==> src/rtl/cpu_if_regs.sv <==
// AXI4-Lite register bank: version, scratch, LED control, cycle counter, sticky IRQ status/enable.
// Define CPU_IF_REGS_SLVERR_EN to answer unmapped offsets and writes to read-only registers with SLVERR.
//
// state  | meaning
// W_IDLE | collecting AW and W (either order); update fires when both are available
// W_RESP | bvalid asserted, waiting for bready
// R_IDLE | arready high, read data captured on the AR handshake
// R_DATA | rvalid asserted, rdata/rresp held until rready
module cpu_if_regs #(
    parameter int unsigned ADDR_W  = 12,
    parameter logic [31:0] VERSION = 32'h0001_0000,
    parameter int unsigned LED_W   = 3
) (
    input  logic              clk,
    input  logic              rst,
    input  logic [ADDR_W-1:0] cpu_if_awaddr,
    input  logic [2:0]        cpu_if_awprot,
    input  logic              cpu_if_awvalid,
    output logic              cpu_if_awready,
    input  logic [31:0]       cpu_if_wdata,
    input  logic [3:0]        cpu_if_wstrb,
    input  logic              cpu_if_wvalid,
    output logic              cpu_if_wready,
    output logic [1:0]        cpu_if_bresp,
    output logic              cpu_if_bvalid,
    input  logic              cpu_if_bready,
    input  logic [ADDR_W-1:0] cpu_if_araddr,
    input  logic [2:0]        cpu_if_arprot,
    input  logic              cpu_if_arvalid,
    output logic              cpu_if_arready,
    output logic [31:0]       cpu_if_rdata,
    output logic [1:0]        cpu_if_rresp,
    output logic              cpu_if_rvalid,
    input  logic              cpu_if_rready,
    input  logic              evt_in,
    output logic [LED_W-1:0]  led_ctrl,
    output logic              irq_out
);

    typedef enum logic {W_IDLE, W_RESP} w_state_t;
    typedef enum logic {R_IDLE, R_DATA} r_state_t;

    localparam logic [1:0] RESP_OKAY   = 2'b00;
    localparam logic [1:0] RESP_SLVERR = 2'b10;

    w_state_t          w_state_q, w_state_d;
    r_state_t          r_state_q, r_state_d;
    logic              aw_held_q, aw_held_d;
    logic              w_held_q, w_held_d;
    logic [2:0]        wr_off_q, wr_off_d;
    logic [31:0]       wdata_q, wdata_d;
    logic [3:0]        wstrb_q, wstrb_d;
    logic [1:0]        bresp_q, bresp_d;
    logic [31:0]       rdata_q, rdata_d;
    logic [1:0]        rresp_q, rresp_d;
    logic [31:0]       scratch_q, scratch_d;
    logic [LED_W-1:0]  led_q, led_d;
    logic [31:0]       cnt_q;
    logic              irq_stat_q, irq_stat_d;
    logic              irq_en_q, irq_en_d;
    logic              irq_out_q;

    logic              aw_hs, w_hs, wr_fire, w1c;
    logic [2:0]        wr_off, rd_off;
    logic [31:0]       wr_data, rd_mux;
    logic [3:0]        wr_strb;
    logic              wr_err, rd_err;
    logic              unused_bits;

    assign unused_bits = ^{cpu_if_awprot, cpu_if_arprot, cpu_if_awaddr[1:0], cpu_if_awaddr[ADDR_W-1:5],
                           cpu_if_araddr[1:0], cpu_if_araddr[ADDR_W-1:5]};

    assign cpu_if_awready = (w_state_q == W_IDLE) && !aw_held_q;
    assign cpu_if_wready  = (w_state_q == W_IDLE) && !w_held_q;
    assign cpu_if_bvalid  = (w_state_q == W_RESP);
    assign cpu_if_bresp   = bresp_q;
    assign cpu_if_arready = (r_state_q == R_IDLE);
    assign cpu_if_rvalid  = (r_state_q == R_DATA);
    assign cpu_if_rdata   = rdata_q;
    assign cpu_if_rresp   = rresp_q;
    assign led_ctrl       = led_q;
    assign irq_out        = irq_out_q;

    // Same-cycle bypass lets a handshake fire the update immediately, so bvalid follows by one cycle.
    assign aw_hs   = cpu_if_awvalid && cpu_if_awready;
    assign w_hs    = cpu_if_wvalid && cpu_if_wready;
    assign wr_off  = aw_held_q ? wr_off_q : cpu_if_awaddr[4:2];
    assign wr_data = w_held_q ? wdata_q : cpu_if_wdata;
    assign wr_strb = w_held_q ? wstrb_q : cpu_if_wstrb;
    assign wr_fire = (w_state_q == W_IDLE) && (aw_held_q || aw_hs) && (w_held_q || w_hs);
    assign rd_off  = cpu_if_araddr[4:2];

`ifdef CPU_IF_REGS_SLVERR_EN
    assign wr_err = (wr_off == 3'd0) || (wr_off == 3'd3) || (wr_off[2:1] == 2'b11);
    assign rd_err = (rd_off[2:1] == 2'b11);
`else
    assign wr_err = 1'b0;
    assign rd_err = 1'b0;
`endif

    always_comb begin
        w_state_d = w_state_q;
        aw_held_d = aw_held_q;
        w_held_d  = w_held_q;
        wr_off_d  = wr_off_q;
        wdata_d   = wdata_q;
        wstrb_d   = wstrb_q;
        bresp_d   = bresp_q;
        case (w_state_q)
            W_IDLE: begin
                if (aw_hs) begin
                    aw_held_d = 1'b1;
                    wr_off_d  = cpu_if_awaddr[4:2];
                end
                if (w_hs) begin
                    w_held_d = 1'b1;
                    wdata_d  = cpu_if_wdata;
                    wstrb_d  = cpu_if_wstrb;
                end
                if (wr_fire) begin
                    w_state_d = W_RESP;
                    aw_held_d = 1'b0;
                    w_held_d  = 1'b0;
                    bresp_d   = wr_err ? RESP_SLVERR : RESP_OKAY;
                end
            end
            W_RESP:  if (cpu_if_bready) w_state_d = W_IDLE;
            default: w_state_d = W_IDLE;
        endcase
    end

    always_comb begin
        scratch_d = scratch_q;
        led_d     = led_q;
        irq_en_d  = irq_en_q;
        w1c       = 1'b0;
        if (wr_fire) begin
            case (wr_off)
                3'd1: for (int b = 0; b < 4; b++)
                          if (wr_strb[b]) scratch_d[8*b +: 8] = wr_data[8*b +: 8];
                3'd2: if (wr_strb[0]) led_d = wr_data[LED_W-1:0];
                3'd4: w1c = wr_strb[0] && wr_data[0];
                3'd5: if (wr_strb[0]) irq_en_d = wr_data[0];
                default: ;
            endcase
        end
        // A new event outranks a simultaneous clear.
        irq_stat_d = evt_in || (irq_stat_q && !w1c);
    end

    always_comb begin
        case (rd_off)
            3'd0:    rd_mux = VERSION;
            3'd1:    rd_mux = scratch_q;
            3'd2:    rd_mux = {{(32-LED_W){1'b0}}, led_q};
            3'd3:    rd_mux = cnt_q;
            3'd4:    rd_mux = {31'd0, irq_stat_q};
            3'd5:    rd_mux = {31'd0, irq_en_q};
            default: rd_mux = 32'd0;
        endcase
    end

    always_comb begin
        r_state_d = r_state_q;
        rdata_d   = rdata_q;
        rresp_d   = rresp_q;
        case (r_state_q)
            R_IDLE: if (cpu_if_arvalid) begin
                r_state_d = R_DATA;
                rdata_d   = rd_mux;
                rresp_d   = rd_err ? RESP_SLVERR : RESP_OKAY;
            end
            R_DATA:  if (cpu_if_rready) r_state_d = R_IDLE;
            default: r_state_d = R_IDLE;
        endcase
    end

    always_ff @(posedge clk) begin
        if (rst) begin
            w_state_q  <= W_IDLE;
            r_state_q  <= R_IDLE;
            aw_held_q  <= 1'b0;
            w_held_q   <= 1'b0;
            wr_off_q   <= 3'd0;
            wdata_q    <= 32'd0;
            wstrb_q    <= 4'd0;
            bresp_q    <= RESP_OKAY;
            rdata_q    <= 32'd0;
            rresp_q    <= RESP_OKAY;
            scratch_q  <= 32'd0;
            led_q      <= '0;
            cnt_q      <= 32'd0;
            irq_stat_q <= 1'b0;
            irq_en_q   <= 1'b0;
            irq_out_q  <= 1'b0;
        end else begin
            w_state_q  <= w_state_d;
            r_state_q  <= r_state_d;
            aw_held_q  <= aw_held_d;
            w_held_q   <= w_held_d;
            wr_off_q   <= wr_off_d;
            wdata_q    <= wdata_d;
            wstrb_q    <= wstrb_d;
            bresp_q    <= bresp_d;
            rdata_q    <= rdata_d;
            rresp_q    <= rresp_d;
            scratch_q  <= scratch_d;
            led_q      <= led_d;
            cnt_q      <= cnt_q + 32'd1;
            irq_stat_q <= irq_stat_d;
            irq_en_q   <= irq_en_d;
            irq_out_q  <= irq_stat_q && irq_en_q;
        end
    end

endmodule
==> config.mk <==
export PLATFORM = asap7
export DESIGN_NAME = cpu_if_regs
export DESIGN_NICKNAME = d
export VERILOG_FILES = /design/src/rtl/cpu_if_regs.sv
export SDC_FILE = /design/constraint.sdc
export NUM_CORES = 1
export LEC_CHECK = 0
export ABC_CLOCK_PERIOD_IN_PS = 370
export BUFFER_PORTS_ARGS = -buffer_cell BUFx4_ASAP7_75t_R
export CAP_MARGIN = 20
export CORE_ASPECT_RATIO = 0.8
export CORE_MARGIN = 1.2
export CORE_UTILIZATION = 55
export CORNER = TC
export CTS_BUF_LIST = BUFx4_ASAP7_75t_R
export DETAILED_ROUTE_END_ITERATION = 8
export HOLD_SLACK_MARGIN = 15.0
export PLACE_DENSITY = 0.83
export SKIP_CTS_REPAIR_TIMING = 1
export SLEW_MARGIN = 20
export SYNTH_ARGS = -nofsm -noshare
export SYNTH_HDL_FRONTEND = slang
export SYNTH_SLANG_ARGS = --single-unit
==> constraint.sdc <==
# times in ps, capacitances in fF
create_clock -name clk -period 370 [get_ports clk]
set_clock_uncertainty 15 [all_clocks]
set_input_delay 18.5 -clock clk [delete_from_list [all_inputs] [get_ports clk]]
set_output_delay 18.5 -clock clk [all_outputs]
set_load 2 [all_outputs]
==> reports/metrics.csv <==
stage;metric;value;unit
status;outcome;finished clean;
cells_and_area;diodes;0;
clock_network;clk_path_buf_depth;2;
clock_network;root_buffer;BUFx4;
route;ant_nets;0;
cells_and_area;syn2layout_area_growth;23.7;%
logic_synthesis;synth_area_leader_cell;DFFHQNx1;
sta;tightest_slew;194;ps
logic_synthesis;synth_cells;763;
route;routed_wl;2150;um
logic_synthesis;netlist_area;102;um2
die;start_util;56.6;%
logic_synthesis;synth_area_leaders;DFFHQNx1 (42%), NAND2x1 (7.6%), AOI21x1 (6.9%), OA21x2 (6.4%), OA211x2 (5.8%);
sta;clock.fmax;2.84;GHz
cells_and_area;drive_gt1_share;48.4;%
placement;dpl.hpwl;1420;um
cells_and_area;instances_no_fill;1096;
clock_network;htreeDepth;4;
placement;gp_congestion;0.543;
cells_and_area;multiInputGateArea;52.2;um2
cells_and_area;fin_area;126;um2
global_route;grt_max_degree;75;
worst_setup_path;worstPathRequired;424;ps
die;chipHeight;14.6;um
worst_setup_path;worstSetupPathType;reg2reg;
sta;setup_violations;0;
route;drtIter0Drc;179;
route;top_layer_used;M5;
die;fp.dieW;17.6;um
logic_synthesis;yosys_warnings;1;
worst_setup_path;reg2regPathDepth;5;
route;wl_per_cell;1.96;um
placement;place_area;111;um2
worst_setup_path;worstPathMaxFanout;8;
clock_network;cts_tree;done;
logic_synthesis;syn_area_per_cell;0.133;um2
cells_and_area;fill_cells;795;
sta;final-max-slew-violation-count;0;
sta;hold_viol;0;
placement;io_buffers;90;
sta;period_share;95.1;%
worst_setup_path;cp-end-kind;register;
hold_path;holdCritPathClass;in2reg;
pwr;ir_worst_vdd;3.06;mV
cells_and_area;register_area;42.3;um2
route;num_vias;7936;
hold_path;whs_path_depth;5;
route;wl_m4;206;um
route;drt-m2-wl;840;um
sta;setup_tns;0;ps
die;dieArea;256;um2
placement;dp.cells;902;
route;routed_via_density;7.24;
die;core;180;um2
global_route;grt.total_usage;9.33;%
logic_synthesis;synth_seq_area_share;41.6;%
route;dr.pass1.iters;4;
clock_network;clk_latency;76;ps
clock_network;cts_sinks;145;
logic_synthesis;ys_types;32;
logic_synthesis;synth-seq-cells;145;
pwr;power_density;8070;nW/um2
route;dr_wl_m3;1040;um
pwr;p_leak;0.114;uW
worst_setup_path;worstSetupStartpointType;register;
clock_network;path_clk_slew;24;ps
cells_and_area;final_common_cell;BUFx2;
logic_synthesis;ys_async_sr_fraction;0;%
global_route;grt_pass1_vias;6601;
global_route;grt_first_pass_wirelength;3150;um
sta;fin_crit;352;ps
sta;rsz0062_at_grt;no;
cells_and_area;nets;1072;
global_route;gr-total-overflow;0;
die;boundaryPins;119;
route;drc;0;
logic_synthesis;synth_ff_type;DFFHQNx1;
clock_network;cts_made_buffers;17;
worst_setup_path;worstPathArrival;406;ps
flow_run;drv_cap;0;
logic_synthesis;synth_top_area_share;41.6;%
cells_and_area;final_cell_mix;BUFx2 (165), DFFHQNx1 (145), BUFx4 (111), NAND2x1 (88), OA21x2 (64);
die;rows;44;
sta;slew_headroom;39.3;%
-- area by class of cell --
type | instances | share of cell area (%)
well taps | 88 | 2.04
repair buffers | 277 | 18.7
multi-input cells | 499 | 41.5
clock inverters | 8 | 0.417
tie cells | 4 | 0.139
inverters | 54 | 1.90
clock buffers | 21 | 1.70
flip-flops and latches | 145 | 33.6
-- Yosys cell counts, types with 16 or more instances --
library cell,instances
DFFHQNx1,145
NAND2x1,88
OA21x2,64
BUFx2,61
AOI21x1,60
INVx1,54
OA211x2,51
AO21x1,39
AND3x1,35
OA22x2,26
OR3x1,20
NOR2x1,19
AND2x2,16
AND4x1,16
-- worst max-delay path, stage by stage (launching register included) --
cell	delay [ps]
DFFHQNx1	66
OR5x1	56
OR4x1	61
OR4x1	60
OR4x1	48
OA211x2	38
-- routing by layer --
layer	up-vias	GRT usage, %
M6	0	0
M1	3133	-
M7	-	0
M5	0	2.33
M3	456	16.9
M2	4279	22.8
M4	68	3.63
-- registers in the layout (all words and copies together), names as in the netlist --
name / cells
cpu_if_rdata: 32
led_ctrl: 3
cpu_if_bvalid: 1
cnt_q: 32
wdata_q: 32
cpu_if_rvalid: 1
wr_off_q: 3
wstrb_q: 4
irq_stat_q: 1
scratch_q: 32
w_held_q: 1
aw_held_q: 1
irq_out: 1
irq_en_q: 1
-- cells by family after synthesis --
group / count (synthesis) / share of synthesized area, %
buffers and inverters: 118 / 7.07
XOR/XNOR: 5 / 0.788
AO/OA/AOI/OAI: 266 / 30.2
other: 1 / 0.0430
flip-flops: 145 / 41.6
AND/OR/NAND/NOR: 228 / 20.3
-- metrics by stage --
stage / utilization (%) / hold WS [ps] / setup slack, ps / power [uW]
detailed placement: 61.9 / 36.0 / 26.8 / 728
global placement: 61.9 / 34.5 / 28.8 / 725
finish: 70.1 / 18.7 / 18.0 / 1020
floorplan: - / 8.61 / 21.7 / 683
global route: 70.1 / 15.1 / 11.5 / 1040
CTS: 63.4 / -45.8 / 20.5 / 975
-- path summary, 6_finish.rpt --
path,start,end,slack (ps)
setup / recovery,cnt_q[2],cnt_q[28],18
setup reg to reg,cnt_q[2],cnt_q[28],18
hold reg to reg,w_held_q,w_held_q,43
hold / removal,cpu_if_wdata[0],wdata_q[0],19
-- power breakdown --
part	switching [uW]	total, uW	internal, uW
sequential	20.5	517	496
clock	159	267	108
combinational	111	232	121
Power figures use the tool's default switching activity.
